**config.mk**
```make
export PLATFORM = ihp-sg13g2
export DESIGN_NAME = alu_fault_check_ctrl
export DESIGN_NICKNAME = d
export VERILOG_FILES = /design/src/rtl/alu_ctrl_pkg.sv /design/src/rtl/alu_check_op_map.sv /design/src/rtl/alu_fault_check_ctrl.sv
export SDC_FILE = /design/constraint.sdc
export NUM_CORES = 1
export LEC_CHECK = 0
export BUFFER_PORTS_ARGS = -buffer_cell sg13g2_buf_2
export CAP_MARGIN = 20
export CORE_MARGIN = 22
export CORE_UTILIZATION = 35
export DETAILED_ROUTE_END_ITERATION = 10
export GPL_TIMING_DRIVEN = 0
export SLEW_MARGIN = 20
export SYNTH_ARGS = -nofsm -noshare
export SYNTH_HDL_FRONTEND = slang
export SYNTH_SLANG_ARGS = --single-unit
```
**constraint.sdc**
```tcl
create_clock -name i_clock -period 2.2 [get_ports i_clock]
set_input_delay 0.44 -clock i_clock [delete_from_list [all_inputs] [get_ports i_clock]]
set_output_delay 0.44 -clock i_clock [all_outputs]
set_load 0.05 [all_outputs]
```
**src/rtl/alu_ctrl_pkg.sv**
```systemverilog
// rtl/alu_ctrl_pkg.sv - shared opcodes, FSM states and flip-bit indices for the ALU fault-check controller
package alu_ctrl_pkg;

    localparam logic [4:0] OP_ADD = 5'd0;
    localparam logic [4:0] OP_SUB = 5'd1;
    localparam logic [4:0] OP_AND = 5'd2;
    localparam logic [4:0] OP_OR  = 5'd3;
    localparam logic [4:0] OP_SLL = 5'd4;
    localparam logic [4:0] OP_SRA = 5'd5;
    localparam logic [4:0] OP_MAX = OP_SRA;

    localparam int FLIP_W      = 3;
    localparam int FLIP_ADDER1 = 0;
    localparam int FLIP_ADDER2 = 1;
    localparam int FLIP_SHIFT  = 2;

    typedef enum logic [1:0] {
        ST_IDLE  = 2'd0,
        ST_PASS1 = 2'd1,
        ST_PASS2 = 2'd2,
        ST_RESP  = 2'd3
    } state_t;

endpackage

```
**src/rtl/alu_check_op_map.sv**
```systemverilog
// rtl/alu_check_op_map.sv - maps a primary op and its pass-1 result to the pass-2 check op and expected value
module alu_check_op_map
    import alu_ctrl_pkg::*;
(
    input  logic [4:0]  i_opcode,
    input  logic [31:0] i_op_a,
    input  logic [31:0] i_op_b,
    input  logic [31:0] i_r1,
    output logic [4:0]  o_chk_opcode,
    output logic [31:0] o_chk_a,
    output logic [31:0] o_chk_b,
    output logic [31:0] o_expected
);

    // Add/sub are checked by their inverse; logic ops by commuting; shifts by plain re-execution.
    always_comb begin
        o_chk_opcode = i_opcode;
        o_chk_a      = i_op_a;
        o_chk_b      = i_op_b;
        o_expected   = i_r1;
        case (i_opcode)
            OP_ADD: begin
                o_chk_opcode = OP_SUB;
                o_chk_a      = i_r1;
                o_expected   = i_op_a;
            end
            OP_SUB: begin
                o_chk_opcode = OP_ADD;
                o_chk_a      = i_r1;
                o_expected   = i_op_a;
            end
            OP_AND, OP_OR: begin
                o_chk_a = i_op_b;
                o_chk_b = i_op_a;
            end
            default: ;
        endcase
    end

endmodule

```
**src/rtl/alu_fault_check_ctrl.sv**
```systemverilog
// rtl/alu_fault_check_ctrl.sv - time-redundant two-pass ALU sequencer with retry and fault counting
module alu_fault_check_ctrl
    import alu_ctrl_pkg::*;
#(
    parameter int MAX_RETRY = 2,
    parameter int CNT_W     = 16
) (
    input  logic              i_clock,
    input  logic              i_reset,
    input  logic              i_req_valid,
    output logic              o_req_ready,
    input  logic [31:0]       i_req_op_a,
    input  logic [31:0]       i_req_op_b,
    input  logic [4:0]        i_req_opcode,
    input  logic [4:0]        i_req_shamt,
    input  logic [2:0]        i_inj_mask,
    input  logic [1:0]        i_inj_pass,
    output logic [31:0]       o_alu_op_a,
    output logic [31:0]       o_alu_op_b,
    output logic [4:0]        o_alu_opcode,
    output logic [4:0]        o_alu_shamt,
    output logic [2:0]        o_alu_flip,
    input  logic [31:0]       i_alu_result,
    input  logic              i_alu_ne,
    input  logic              i_alu_lt,
    output logic              o_rsp_valid,
    input  logic              i_rsp_ready,
    output logic [31:0]       o_rsp_result,
    output logic              o_rsp_ne,
    output logic              o_rsp_lt,
    output logic              o_rsp_fault,
    output logic              o_rsp_illegal,
    output logic [CNT_W-1:0]  o_fault_count
);

    localparam int RW = $clog2(MAX_RETRY + 2);
    localparam logic [RW-1:0] RETRY_LIMIT = RW'(MAX_RETRY);

    state_t            r_state, w_next;
    logic [31:0]       r_op_a, r_op_b, r_r1;
    logic [4:0]        r_opcode, r_shamt;
    logic [2:0]        r_inj_mask;
    logic [1:0]        r_inj_pass;
    logic              r_ne1, r_lt1;
    logic [RW-1:0]     r_retry_cnt;
    logic [31:0]       r_rsp_result;
    logic              r_rsp_ne, r_rsp_lt, r_rsp_fault, r_rsp_illegal;
    logic [CNT_W-1:0]  r_fault_count;

    logic [4:0]        w_chk_opcode;
    logic [31:0]       w_chk_a, w_chk_b, w_expected;
    logic              w_match, w_give_up;

    alu_check_op_map u_map (
        .i_opcode     (r_opcode),
        .i_op_a       (r_op_a),
        .i_op_b       (r_op_b),
        .i_r1         (r_r1),
        .o_chk_opcode (w_chk_opcode),
        .o_chk_a      (w_chk_a),
        .o_chk_b      (w_chk_b),
        .o_expected   (w_expected)
    );

    assign w_match   = (i_alu_result == w_expected);
    assign w_give_up = (r_retry_cnt == RETRY_LIMIT);

    always_ff @(posedge i_clock) begin
        if (i_reset) r_state <= ST_IDLE;
        else         r_state <= w_next;
    end

    always_comb begin
        w_next       = r_state;
        o_alu_op_a   = '0;
        o_alu_op_b   = '0;
        o_alu_opcode = '0;
        o_alu_shamt  = '0;
        o_alu_flip   = '0;
        case (r_state)
            ST_IDLE: begin
                if (i_req_valid) w_next = (i_req_opcode > OP_MAX) ? ST_RESP : ST_PASS1;
            end
            ST_PASS1: begin
                o_alu_op_a   = r_op_a;
                o_alu_op_b   = r_op_b;
                o_alu_opcode = r_opcode;
                o_alu_shamt  = r_shamt;
                o_alu_flip   = r_inj_pass[0] ? r_inj_mask : 3'b000;
                w_next       = ST_PASS2;
            end
            ST_PASS2: begin
                o_alu_op_a   = w_chk_a;
                o_alu_op_b   = w_chk_b;
                o_alu_opcode = w_chk_opcode;
                o_alu_shamt  = r_shamt;
                o_alu_flip   = r_inj_pass[1] ? r_inj_mask : 3'b000;
                w_next       = (w_match || w_give_up) ? ST_RESP : ST_PASS1;
            end
            ST_RESP: begin
                if (i_rsp_ready) w_next = ST_IDLE;
            end
            default: w_next = ST_IDLE;
        endcase
    end

    always_ff @(posedge i_clock) begin
        if (i_reset) begin
            r_op_a        <= '0;
            r_op_b        <= '0;
            r_opcode      <= '0;
            r_shamt       <= '0;
            r_inj_mask    <= '0;
            r_inj_pass    <= '0;
            r_r1          <= '0;
            r_ne1         <= 1'b0;
            r_lt1         <= 1'b0;
            r_retry_cnt   <= '0;
            r_rsp_result  <= '0;
            r_rsp_ne      <= 1'b0;
            r_rsp_lt      <= 1'b0;
            r_rsp_fault   <= 1'b0;
            r_rsp_illegal <= 1'b0;
            r_fault_count <= '0;
        end else begin
            case (r_state)
                ST_IDLE: if (i_req_valid) begin
                    r_op_a        <= i_req_op_a;
                    r_op_b        <= i_req_op_b;
                    r_opcode      <= i_req_opcode;
                    r_shamt       <= i_req_shamt;
                    r_inj_mask    <= i_inj_mask;
                    r_inj_pass    <= i_inj_pass;
                    r_retry_cnt   <= '0;
                    r_rsp_result  <= '0;
                    r_rsp_ne      <= 1'b0;
                    r_rsp_lt      <= 1'b0;
                    r_rsp_fault   <= 1'b0;
                    r_rsp_illegal <= (i_req_opcode > OP_MAX);
                end
                ST_PASS1: begin
                    r_r1  <= i_alu_result;
                    r_ne1 <= i_alu_ne;
                    r_lt1 <= i_alu_lt;
                end
                ST_PASS2: begin
                    if (w_match || w_give_up) begin
                        r_rsp_result <= r_r1;
                        r_rsp_ne     <= r_ne1;
                        r_rsp_lt     <= r_lt1;
                        r_rsp_fault  <= !w_match;
                        if (!w_match && (r_fault_count != {CNT_W{1'b1}}))
                            r_fault_count <= r_fault_count + 1'b1;
                    end else begin
                        r_retry_cnt <= r_retry_cnt + 1'b1;
                    end
                end
                default: ;
            endcase
        end
    end

    assign o_req_ready   = (r_state == ST_IDLE);
    assign o_rsp_valid   = (r_state == ST_RESP);
    assign o_rsp_result  = r_rsp_result;
    assign o_rsp_ne      = r_rsp_ne;
    assign o_rsp_lt      = r_rsp_lt;
    assign o_rsp_fault   = r_rsp_fault;
    assign o_rsp_illegal = r_rsp_illegal;
    assign o_fault_count = r_fault_count;

endmodule

```
# Yosys cells after proc, flatten, opt, wreduce, memory -nomap -nowiden

Cells that the tools add are included.
Widths: inputs -> output; s select.

Flip-flop bits (word level): 169
Input port bits: 117
Output and inout port bits: 131
Logic and storage cells: 76

Add/subtract/negate cells: 2
Magnitude comparators: 1
Equality and inequality tests: 13
Muxes and demuxes: 29
Reductions and logical operators: 14

Operator list:

| operator              | number |
|---|---|
| $pmux 32 s2           | 4 |
| $mux 32               | 4 |
| $eq 32x32->1          | 1 |
| $pmux 5 s2            | 2 |
| $add 16x1->16 const B | 1 |
| $ne 16x16->1 const B  | 1 |
| $mux 2                | 6 |
| $eq 5x2->1 const B    | 2 |
| $reduce_and 3->1      | 3 |
| $pmux 2 s4            | 1 |
| $eq 2x2->1 const B    | 3 |
| $mux 3                | 2 |
| $ne 2x2->1 const B    | 3 |
| $pmux 1 s2            | 3 |
| $pmux 3 s2            | 1 |
| $reduce_or 2->1       | 3 |
| $eq 5x1->1 const B    | 1 |
| $gt 5x3->1 const B    | 1 |
| $logic_not 5->1       | 1 |
| $mux 5                | 1 |
| $mux 1                | 4 |
| $pmux 2 s2            | 1 |
| $reduce_and 2->1      | 2 |
| $add 2x1->2 const B   | 1 |
| 7 further kinds       | 7 |

# Depth between registers and ports, before layout

Gate-level depths: netlist of run 1.

Depth in word-level cells: 7
Depth in mapped cells: 12
Gate-level depth less buffers: 8

# Hierarchy

A second synthesis of run 1 with hierarchy kept.

Cell total of the unflattened synthesis: 1,298
Area, all modules: 19,493.6 um2

Modules (own cells, without submodules):

| module               | instances | cells an instance | area each (um2) | sequential area each (um2) |
|---|---|---|---|---|
| alu_fault_check_ctrl | 1         | 1,077             | 16,891.8        | 8,279.1 |
| alu_check_op_map     | 1         | 221               | 2,601.8         | 0.0 |

# Least setup slack after synthesis of run 1

No wires, ideal clock.

Path kind: register to register
Start point: register r_opcode[1]
End point: register r_fault_count[7], in the netlist o_fault_count[7]
Setup time: 126 ps
Arrival: 1,812 ps
Required time: 2,074 ps
Slack: 262 ps
Cell stages (with the launch flop): 13
Path buffers: 4
Cell sequence: dfrbpq_1 buf_8 nor4_2 buf_8 nand4_1 nor4_2 a22oi_1 or4_1 buf_4 o21ai_1 buf_8 or3_2 a21oi_2

Word-level cells in the longest chain between the ends: 7

RTL lines:

| element                                       | RTL line                    | source |
|---|---|---|
| start: declaration                            | alu_fault_check_ctrl.sv:41  | `logic [4:0] r_opcode, r_shamt;` |
| start signal: assignment                      | alu_fault_check_ctrl.sv:130 | `r_opcode <= i_req_opcode;` |
| $eq 5x1->1 or $logic_not 5->1 (tied branches) | alu_check_op_map.sv:21      | `case (i_opcode)` |
| $reduce_or 2->1 (no source line) (*)          | --                          |  |
| $mux 32 (*)                                   | alu_check_op_map.sv:21      |  |
| $eq 32x32->1 (*)                              | alu_fault_check_ctrl.sv:65  | `assign w_match = (i_alu_result == w_expected);` |
| $logic_not 1->1                               | alu_fault_check_ctrl.sv:152 | `if (!w_match && (r_fault_count != {CNT_W{1'b1}}))` |
| $logic_and 1x1->1                             | alu_fault_check_ctrl.sv:152 |  |
| $reduce_and 3->1 (no source line) (*)         | --                          |  |
| end signal: assignment                        | alu_fault_check_ctrl.sv:153 | `r_fault_count <= r_fault_count + 1'b1;` |
| end: declaration                              | alu_fault_check_ctrl.sv:48  | `logic [CNT_W-1:0] r_fault_count;` |

Every way passes the cells marked *; elsewhere a longest branch is shown, timed or not.
A chain may end at the register's enable or synchronous reset.

# Worst setup path in the final report of run 1

Start point: register r_opcode[1]
End point: register r_fault_count[1], in the netlist o_fault_count[1]

Same word-level chain as after synthesis.

==> reports/results.ini, run 1 <==
[status]
status = finished, violations left
violations = max-fanout violations

[min_path]
holdPathStages = 3
hp-class = in2reg

[global_route]
grt.overflow.total = 0
antenna_found_initial = 0
grt_use_metal4 = 0.00294
track_usage = 0.101
grtUsagemetal2 = 0.252
grt_max_degree = 17
grt_pass1_vias = 9930
grt_use_metal3 = 0.161
top_usage_layer = Metal2
grt_pass1_wl_um = 77400

[synth]
synth-simple-area-share = 0.243
synth_ff_type = dfrbpq_1
yosys-top-cells-area = dfrbpq_1 (48%), nand2_1 (13%), a21oi_1 (8.8%)
yosysMostFrequentCell = nand2_1
syn_area_um2 = 17100
syn_inst = 1156
yosysSeqAreaShare = 0.485
synth_seq_cells = 169
synth_area_per_cell_um2 = 14.8
yosysUniqueCellTypes = 33
synth_top_area_share = 0.485
synth_warnings = 1
ys_top_cells_by_count = nand2_1 (302), dfrbpq_1 (169), a21oi_1 (165), buf_1 (83), a22oi_1 (71)
synth-xor-area-share = 0.0272
synth_compound_area_frac = 0.166
synth_mux_area_frac = 0.0133
synth_area_leader_cell = dfrbpq_1
synth_comb_area_leader = simple AND/OR/NAND/NOR gates

[power_and_ir_drop]
vdd_drop_max_v = 0.0162
p_leak_uw = 1.67
power_density_nw_per_um2 = 388

[cts]
clk_latency_ps = 380
cts_sinks = 169
cts-root-buf = buf_8
cts_tree = built
clk_pin_slew_worst_paths_ps = 30
cts_max_level = 5
cts_inserted_buffers = 49
cts_buffer_depth = 3

[drt]
wl_metal4_um = 3600
drc = 0
vias = 10142
wl_per_cell_um = 32.0
wl_metal2_um = 27400
drt-initial-drc-count = 711
route.metal3.wl_um = 24100
vias_per_cell = 5.88
ant_nets = 0
first_pass_iters = 5
totalWireLength_um = 55200

[timing]
drv_fanout = 1
maxSlewHeadroom = 0.849
fmax_mhz = 467
fin_worst_skew_ps = 15.2
tightest_slew_ps = 379
fin_ws_ps = 57.0
timing.final.crit_period_ps = 2140
finalSetupViolCount = 0
period_share = 0.974
tns_ps = 0
finalMaxSlewViolations = 0
hold_violations = 0
whs_ps = 232

[setup_path]
required_ps = 2440
r2r_cells = 16
start_kind = register
cp.arrival_ps = 2390
crit_path_end_kind = register
critPathKind = reg2reg
path_max_fanout = 8

[placement]
place_congestion = 0.555
port_buffers = 246
dp_slack_ps = -521
place_hpwl_um = 45700

[finish]
multi_input_area_um2 = 7760
seq_area_um2 = 8290
fin_util = 0.491
fin_nets = 1836
final_layout_size_suffix_gt1_frac = 0.228
n_antenna_cell = 0
syn_to_final_growth_pct = 39.0
fill_cells = 2959

[floorplan]
tap_cells = 0
chipWidth_um = 265
io_pins = 248
die_area_um2 = 70200
die_y_um = 265
rows = 58
floorplan.initialDensity = 0.353
core-area_um2 = 48400

[job]
cap_viol_max_count = 0

==> layout make-up <==
type	instances	area share
inverters	55	0.0126
plain buffers	88	0.0352
repair buffers	352	0.160
multi-input cells	835	0.326
tie cells	169	0.0516
clock buffers	49	0.0633
flip-flops and latches	169	0.349
clock inverters	9	0.00206
==> stage by stage <==
step / total power (uW) / cells / instance area, um2
4_1_cts: 9120 / 1717 / 23200
3_3_place_gp: 5710 / 1570 / 20500
5_1_grt: 9510 / 1726 / 23800
3_5_place_dp: 5810 / 1651 / 21100
2_1_floorplan: 5280 / 1324 / 18300
6_report: 9210 / 1726 / 23800
==> flip-flops by register name, summed over array words and instances, names as in the netlist <==
name and count:
o_rsp_illegal 1, o_rsp_lt 1, r_shamt 5, r_ne1 1, r_opcode 5, o_rsp_result 32
r_op_b 32, o_fault_count 16, r_state 2, r_r1 32, o_rsp_fault 1, r_retry_cnt 2
r_lt1 1, r_inj_mask 3, o_rsp_ne 1, r_op_a 32, r_inj_pass 2
==> layer usage <==
layer   share of wire  vias up
Metal1              -     5050
Metal2           0.50     4639
Metal3           0.44      445
Metal4          0.065        8
Metal5         0.0012        -
==> critical path: stages (launching register included) <==
cell and delay, ps:
dfrbpq_1 180, buf_8 80, nor4_2 110, buf_2 150
buf_1 90, mux2_2 180, a221oi_1 110, nand4_1 140
buf_2 120, buf_1 70, or4_1 180, buf_4 100
o21ai_1 160, buf_8 120, buf_8 80, o21ai_1 60
a21oi_1 90
==> power breakdown <==
part | switching (uW) | internal, uW
registers | 142 | 4400
clock network | 1070 | 2170
logic | 859 | 570
total | 2070 | 7140
==> worst paths after layout <==
check / from / endpoint / slack [ps]
worst min-delay path: i_req_op_b[27] / r_op_b[27] / 230
worst max-delay path: r_opcode[1] / o_fault_count[1] / 60
worst min register to register: r_inj_mask[0] / r_inj_mask[0] / 290
worst max register to register: r_opcode[1] / o_fault_count[1] / 60
==> cell usage in the layout, fill, tap and decap left out, types with 17 or more instances in the layout <==
cell type	n
xnor2_1	24
nand2_1	286
and2_1	17
buf_16	17
buf_1	137
o21ai_1	49
a21oi_1	164
nand2b_1	34
buf_8	81
buf_2	225
a22oi_1	71
tiehi	169
nor2_1	21
nand4_1	50
buf_4	29
dfrbpq_1	164
inv_1	64
==> cell families (layout without fill, tap and decap cells) <==
| family | after synthesis | after routing |
|---|---|---|
| AOI/OAI and AO/OA | 294 | 294 |
| xor gates and xnor gates | 32 | 32 |
| buffers and inverters | 151 | 553 |
| DFF | 169 | 169 |
| muxes | 12 | 12 |
| other | 1 | 169 |
| and+or+nand+nor | 497 | 497 |
==> repair_timing <==
action / CTS / global route
endpoints found under the setup margin: 130 / 100
gates resized for setup: 93 / 80
setup buffers: 13 / 12
pin swaps: 16 / 31
hold buffers: 0 / 0
(Power assumes the default switching activity.)
==> inputs of run 2 (changes only) <==
==> constraint.sdc (replaced) <==
create_clock -name i_clock -period 2.2 [get_ports i_clock]
set_input_delay 0.22 -clock i_clock [delete_from_list [all_inputs] [get_ports i_clock]]
set_output_delay 0.22 -clock i_clock [all_outputs]
set_load 0.05 [all_outputs]
==> reports/results.ini, run 2 (synthesis results as in run 1) <==
[timing]
period_share = 0.968  ; was 0.974
finalMaxSlewViolations = 0  ; unchanged
fmax_mhz = 470  ; was 467 MHz
tns_ps = 0  ; unchanged
drv_fanout = 1  ; unchanged
tightest_slew_ps = 376  ; was 379 ps
fin_worst_skew_ps = 21.7  ; was 15.2 ps
timing.final.crit_period_ps = 2130  ; was 2140 ps
finalSetupViolCount = 0  ; unchanged
rsz0062_at_grt = true
maxSlewHeadroom = 0.850  ; was 0.849
fin_ws_ps = 70.2  ; was 57.0 ps
hold_violations = 0  ; unchanged

[floorplan]
tap_cells = 0  ; unchanged
die_y_um = 265  ; unchanged
rows = 58  ; unchanged
floorplan.initialDensity = 0.353  ; unchanged
io_pins = 248  ; unchanged
chipWidth_um = 265  ; unchanged
core-area_um2 = 48400  ; unchanged
die_area_um2 = 70200  ; unchanged

[finish]
fin_nets = 1870  ; was 1,836
multi_input_area_um2 = 7720  ; was 7760 um2
fin_area_um2 = 24100  ; was 23,800 um2
final_layout_size_suffix_gt1_frac = 0.213  ; was 0.228
fill_cells = 2938  ; was 2,959
final_common_cell = nand2_1  ; unchanged
syn_to_final_growth_pct = 41.0  ; was 39.0%
seq_area_um2 = 8280  ; was 8290 um2
most-common-layout-cells = nand2_1 (294), buf_2 (245), tiehi (169)  ; was nand2_1 (286), buf_2 (225), tiehi (169)
n_antenna_cell = 0  ; unchanged

[cts]
cts_buffer_depth = 3  ; unchanged
clk_pin_slew_worst_paths_ps = 30  ; about the same
cts_sinks = 169  ; unchanged
clk_latency_ps = 390  ; was 380 ps
cts_inserted_buffers = 49  ; unchanged
cts-root-buf = buf_8  ; unchanged
cts_max_level = 5  ; unchanged
cts_tree = built  ; unchanged

[power_and_ir_drop]
p_leak_uw = 1.65  ; was 1.67 uW
power_density_nw_per_um2 = 383  ; was 388 nW/um2
pwr-share-seq = 0.493  ; about the same
clockPowerShare = 0.350  ; was 0.351
switching_share = 0.224  ; about the same
combinationalPowerShare = 0.157  ; was 0.155
vdd_drop_max_v = 0.0163  ; was 0.0162 V
power_switching_uw = 2060  ; was 2070 uW
internal-power_uw = 7160  ; was 7140 uW

[setup_path]
crit_path_end_kind = register  ; unchanged
required_ps = 2450  ; was 2440 ps
critPathCapture = o_fault_count[1]  ; unchanged
start_kind = register  ; unchanged
startpoint = r_opcode[1]  ; unchanged
slowest_stage = nand4_1  ; was dfrbpq_1
crit_family = buffers and inverters  ; unchanged
slowest_delay_ps = 210  ; was 180 ps
r2r_slack_ps = 70  ; was 60 ps
path_max_fanout = 8  ; unchanged
r2r-start = r_opcode[1]  ; unchanged
critPathKind = reg2reg  ; unchanged
r2r-end = o_fault_count[1]  ; unchanged
path_buf_inv = 7  ; was 8
r2r_cells = 15  ; was 16
critical_path.most_common_cell = buf_8  ; unchanged
cp.arrival_ps = 2380  ; was 2390 ps
path_cells = buf_8 -> nor4_2 -> buf_2 -> buf_1 -> mux2_2 -> a221oi_1 -> nand4_1 -> buf_1 -> or4_1 -> buf_8 -> o21ai_1 -> buf_8 -> buf_16 -> o21ai_1 -> a21oi_1  ; was buf_8 -> nor4_2 -> buf_2 -> buf_1 -> mux2_2 -> a221oi_1 -> nand4_1 -> buf_2 -> buf_1 -> or4_1 -> buf_4 -> o21ai_1 -> buf_8 -> buf_8 -> o21ai_1 -> a21oi_1
crit_cells = 15  ; was 16

[drt]
ant_nets = 0  ; unchanged
totalWireLength_um = 55600  ; was 55,200 um
wl_per_cell_um = 31.6  ; was 32.0 um
drc = 0  ; unchanged
vias_per_cell = 5.86  ; was 5.88
vias = 10312  ; was 10,142
drt-initial-drc-count = 677  ; was 711
first_pass_iters = 5  ; unchanged

[placement]
placed_cell_area_um2 = 21100  ; unchanged
place_hpwl_um = 45700  ; unchanged
place_congestion = 0.555  ; unchanged
dp_slack_ps = -521  ; unchanged
port_buffers = 246  ; unchanged

[job]
cap_viol_max_count = 0  ; unchanged

[status]
status = finished, violations left  ; unchanged
violations = max-fanout violations  ; unchanged

[global_route]
grt_max_degree = 17  ; unchanged
grt_pass1_wl_um = 77800  ; was 77,400 um
track_usage = 0.102  ; was 0.101
grt.overflow.total = 0  ; unchanged
grt_pass1_vias = 10030  ; was 9,930
antenna_found_initial = 0  ; unchanged

[min_path]
hp-class = in2reg  ; unchanged

==> run 2: tightest hold or removal path: stages <==
cell and delay (ps):
buf_2 60, nand2_1 30, a21oi_1 50
==> run 2: metal layers <==
metal   vias up  routed length, um  GRT usage
Metal5        -                 77          0
Metal4       12               3510    0.00288
Metal3      420              24300      0.161
Metal2     4767              27700      0.253
Metal1     5113                  -          -
==> run 2: area by class of cell <==
class                           count  area share
Sequential cell                   169       0.344
Timing Repair Buffer              383       0.169
Multi-Input combinational cell    835       0.320
Inverter                           55      0.0124
Tie cell                          169      0.0509
Clock buffer                       49      0.0624
Clock inverter                      9     0.00203
Buffer                             91      0.0388
==> run 2: what timing repair did <==
| item | CTS | global route |
|---|---|---|
| hold buffers | 19 | 11 |
| gates resized for setup | 59 | 59 |
| cloned | 0 | 0 |
| endpoints found under the setup margin | 112 | 105 |
| pin swaps | 13 | 45 |
| hold endpoints to repair | 19 | 11 |
| setup buffers | 8 | 18 |
==> run 2: how the worst min path moves through the flow <==
| stage | cells after the start | slack, ps | start | end |
|---|---|---|---|---|
| after floorplan | 2 | 280 | r_inj_mask[0] | r_inj_mask[0] |
| after global placement | 2 | 280 | o_rsp_fault | o_rsp_fault |
| after detailed placement | 2 | 290 | r_lt1 | r_lt1 |
| after CTS | 3 | 1 | i_req_op_a[24] | r_op_a[24] |
| after global routing | 3 | 3 | i_req_op_a[26] | r_op_a[26] |
| final | 3 | 20 | i_req_op_a[6] | r_op_a[6] |
==> run 2: power by group through the flow <==
stage	Sequential, uW	Combinational, uW	Clock [uW]
2_1_floorplan	4530	756	0
6_report	4540	1450	3230
3_3_place_gp	4570	1140	0
5_1_grt	4560	1560	3410
4_1_cts	4540	1310	3260
3_5_place_dp	4580	1230	0
==> run 2: through the flow <==
step	utilization	power, uW	hold slack [ps]	instances
after floorplan	-	5280	276	1324
after global placement	0.424	5710	283	1570
after detailed placement	0.436	5810	287	1651
after CTS	0.481	9100	0.961	1734
after global routing	0.498	9530	2.51	1760
final	0.498	9230	16.9	1760
==> inputs of run 3 (changes only) <==
- PLACE_DENSITY: unset -> 0.63
==> reports/results.ini, run 3 (synthesis results as in run 1) <==
[job]
cap_viol_max_count = 0  ; unchanged

[power_and_ir_drop]
clockPowerShare = 0.351  ; was 0.350
power_switching_uw = 2040  ; was 2060 uW
power_density_nw_per_um2 = 383  ; about the same
power_uw = 9170  ; was 9230 uW
switching_share = 0.223  ; was 0.224
pwr-share-seq = 0.496  ; was 0.493
p_leak_uw = 1.66  ; was 1.65 uW
vdd_drop_max_v = 0.0159  ; was 0.0163 V
combinationalPowerShare = 0.153  ; was 0.157
internal-power_uw = 7120  ; was 7160 uW

[finish]
n_antenna_cell = 0  ; unchanged
final_common_cell = nand2_1  ; unchanged
final_layout_size_suffix_gt1_frac = 0.208  ; was 0.213
layout.cells.non_filler = 1773  ; was 1,760
fill_cells = 2931  ; was 2,938
syn_to_final_growth_pct = 40.1  ; was 41.0%
fin_nets = 1883  ; was 1,870
most-common-layout-cells = nand2_1 (295), buf_2 (251), tiehi (169)  ; was nand2_1 (294), buf_2 (245), tiehi (169)

[global_route]
grt_pass1_vias = 10053  ; was 10,030
antenna_found_initial = 0  ; unchanged
grt_max_degree = 17  ; unchanged
grt_pass1_wl_um = 78200  ; was 77,800 um
track_usage = 0.102  ; about the same
grt.overflow.total = 0  ; unchanged

[setup_path]
critPathKind = reg2reg  ; unchanged
r2r_slack_ps = 60  ; was 70 ps
r2r_cells = 14  ; was 15
r2r-end = o_rsp_result[6]  ; was o_fault_count[1]
cp.arrival_ps = 2380  ; about the same
slowest_stage = nor4_2  ; was nand4_1
slowest_delay_ps = 230  ; was 210 ps
r2r-start = r_opcode[1]  ; unchanged
startpoint = r_opcode[1]  ; unchanged
crit_path_end_kind = register  ; unchanged
path_cells = nor4_2 -> buf_2 -> buf_16 -> nand4_1 -> nor4_2 -> a22oi_1 -> nor4_2 -> buf_1 -> a21o_1 -> buf_8 -> buf_16 -> buf_16 -> nand4_1 -> a21oi_1  ; was buf_8 -> nor4_2 -> buf_2 -> buf_1 -> mux2_2 -> a221oi_1 -> nand4_1 -> buf_1 -> or4_1 -> buf_8 -> o21ai_1 -> buf_8 -> buf_16 -> o21ai_1 -> a21oi_1
critPathCapture = o_rsp_result[6]  ; was o_fault_count[1]
crit_cells = 14  ; was 15
start_kind = register  ; unchanged
path_max_fanout = 8  ; unchanged
crit_family = simple AND/OR/NAND/NOR gates  ; was buffers and inverters
path_buf_inv = 6  ; was 7
required_ps = 2440  ; was 2450 ps

[timing]
drv_fanout = 1  ; unchanged
fin_worst_skew_ps = 6.93  ; was 21.7 ps
period_share = 0.972  ; was 0.968
timing.final.crit_period_ps = 2140  ; was 2130 ps
rsz0062_at_grt = true  ; unchanged
tightest_slew_ps = 339  ; was 376 ps
maxSlewHeadroom = 0.865  ; was 0.850
hold_violations = 0  ; unchanged
fmax_mhz = 467  ; was 470 MHz
finalMaxSlewViolations = 0  ; unchanged
finalSetupViolCount = 0  ; unchanged

[drt]
vias = 10197  ; was 10,312
wl_per_cell_um = 31.0  ; was 31.6 um
ant_nets = 0  ; unchanged
vias_per_cell = 5.75  ; was 5.86
first_pass_iters = 4  ; was 5
totalWireLength_um = 55000  ; was 55,600 um
drc = 0  ; unchanged
drt-initial-drc-count = 814  ; was 677

[floorplan]
core-area_um2 = 48400  ; unchanged
floorplan.initialDensity = 0.353  ; unchanged
tap_cells = 0  ; unchanged
die_y_um = 265  ; unchanged
die_area_um2 = 70200  ; unchanged
io_pins = 248  ; unchanged
rows = 58  ; unchanged
chipWidth_um = 265  ; unchanged

[placement]
place_inst = 1651  ; unchanged
place_congestion = 0.556  ; was 0.555
port_buffers = 246  ; unchanged
place_hpwl_um = 45800  ; was 45,700 um

[cts]
clk_pin_slew_worst_paths_ps = 30  ; about the same
cts-root-buf = buf_8  ; unchanged
clk_latency_ps = 370  ; was 390 ps
cts_max_level = 5  ; unchanged
cts_inserted_buffers = 49  ; unchanged
cts_sinks = 169  ; unchanged
cts_buffer_depth = 3  ; unchanged
cts_tree = built  ; unchanged

[status]
status = finished, violations left  ; unchanged
violations = max-fanout violations  ; unchanged

[min_path]
hp-class = in2reg  ; unchanged

## run 3: cell count changes in the layout (fill, tap and decap cells not counted)
cell	previous run	this run
buf_4	22	24
buf_16	26	19
buf_2	245	251
nand2_1	294	295
nand2_2	8	7
dfrbpq_2	3	4
dlygate4sd3_1	30	40
buf_1	148	156
buf_8	52	46
dfrbpq_1	166	165
## run 3: worst register-to-register path: cells and delay by family, from the launching register on
family                 cells  stage delay (ps)
AND/OR/NAND/NOR            5              820
AO/OA/AOI/OAI              3              410
buffers and inverters      6              570
flip-flops                 1              210
## run 3: metal layers
layer   GRT usage  wire length, um
Metal2      0.249            26900
Metal3      0.163            24700
Metal4    0.00619             3370
Metal5          0               79
## run 3: what timing repair did
action,in CTS,in global routing
endpoints found under the setup margin,115,104
resized for setup,48,44
hold buffers,30,10
endpoints found under the hold margin,30,10
setup buffers,12,18
pin swaps,17,24
## run 3: worst min path at each step
stage                  start       endpoint  slack (ps)  depth (start not counted)
6_report       i_inj_mask[0]  r_inj_mask[0]          20                          3
5_1_grt        i_inj_mask[0]  r_inj_mask[0]         0.3                          3
4_1_cts        i_req_op_b[9]      r_op_b[9]         0.4                          3
3_5_place_dp     o_rsp_fault    o_rsp_fault         290                          2
3_3_place_gp     o_rsp_fault    o_rsp_fault         280                          2
2_1_floorplan  r_inj_mask[0]  r_inj_mask[0]         280                          2
## run 3: power groups by stage
| stage | logic (uW) | clock network (uW) | registers [uW] |
|---|---|---|---|
| after floorplan | 756 | 0 | 4530 |
| after global placement | 1140 | 0 | 4570 |
| after detailed placement | 1230 | 0 | 4580 |
| after CTS | 1310 | 3260 | 4540 |
| after global routing | 1520 | 3400 | 4570 |
| final | 1400 | 3220 | 4550 |
## run 3: final cells by class
type                            instances  area, um2  share of cell area
Multi-Input combinational cell        835       7720               0.322
Clock buffer                           49       1500              0.0628
Timing Repair Buffer                  398       4080               0.170
Sequential cell                       169       8290               0.346
Tie cell                              169       1230              0.0512
Inverter                               55        299              0.0125
Buffer                                 89        777              0.0324
Clock inverter                          9       49.0             0.00205
## run 3: stage by stage
stage | area, um2 | utilization | setup WS [ps] | TNS (ps) | hold slack (ps)
floorplan | 18300 | - | 262 | 0 | 276
global placement | 20500 | 0.424 | -104 | -2980 | 283
detailed placement | 21100 | 0.436 | -556 | -21050 | 287
CTS | 23400 | 0.484 | 0.0755 | 0 | 0.371
global route | 23900 | 0.494 | -18.5 | -41.1 | 0.273
finish | 23900 | 0.494 | 60.9 | 0 | 20.8
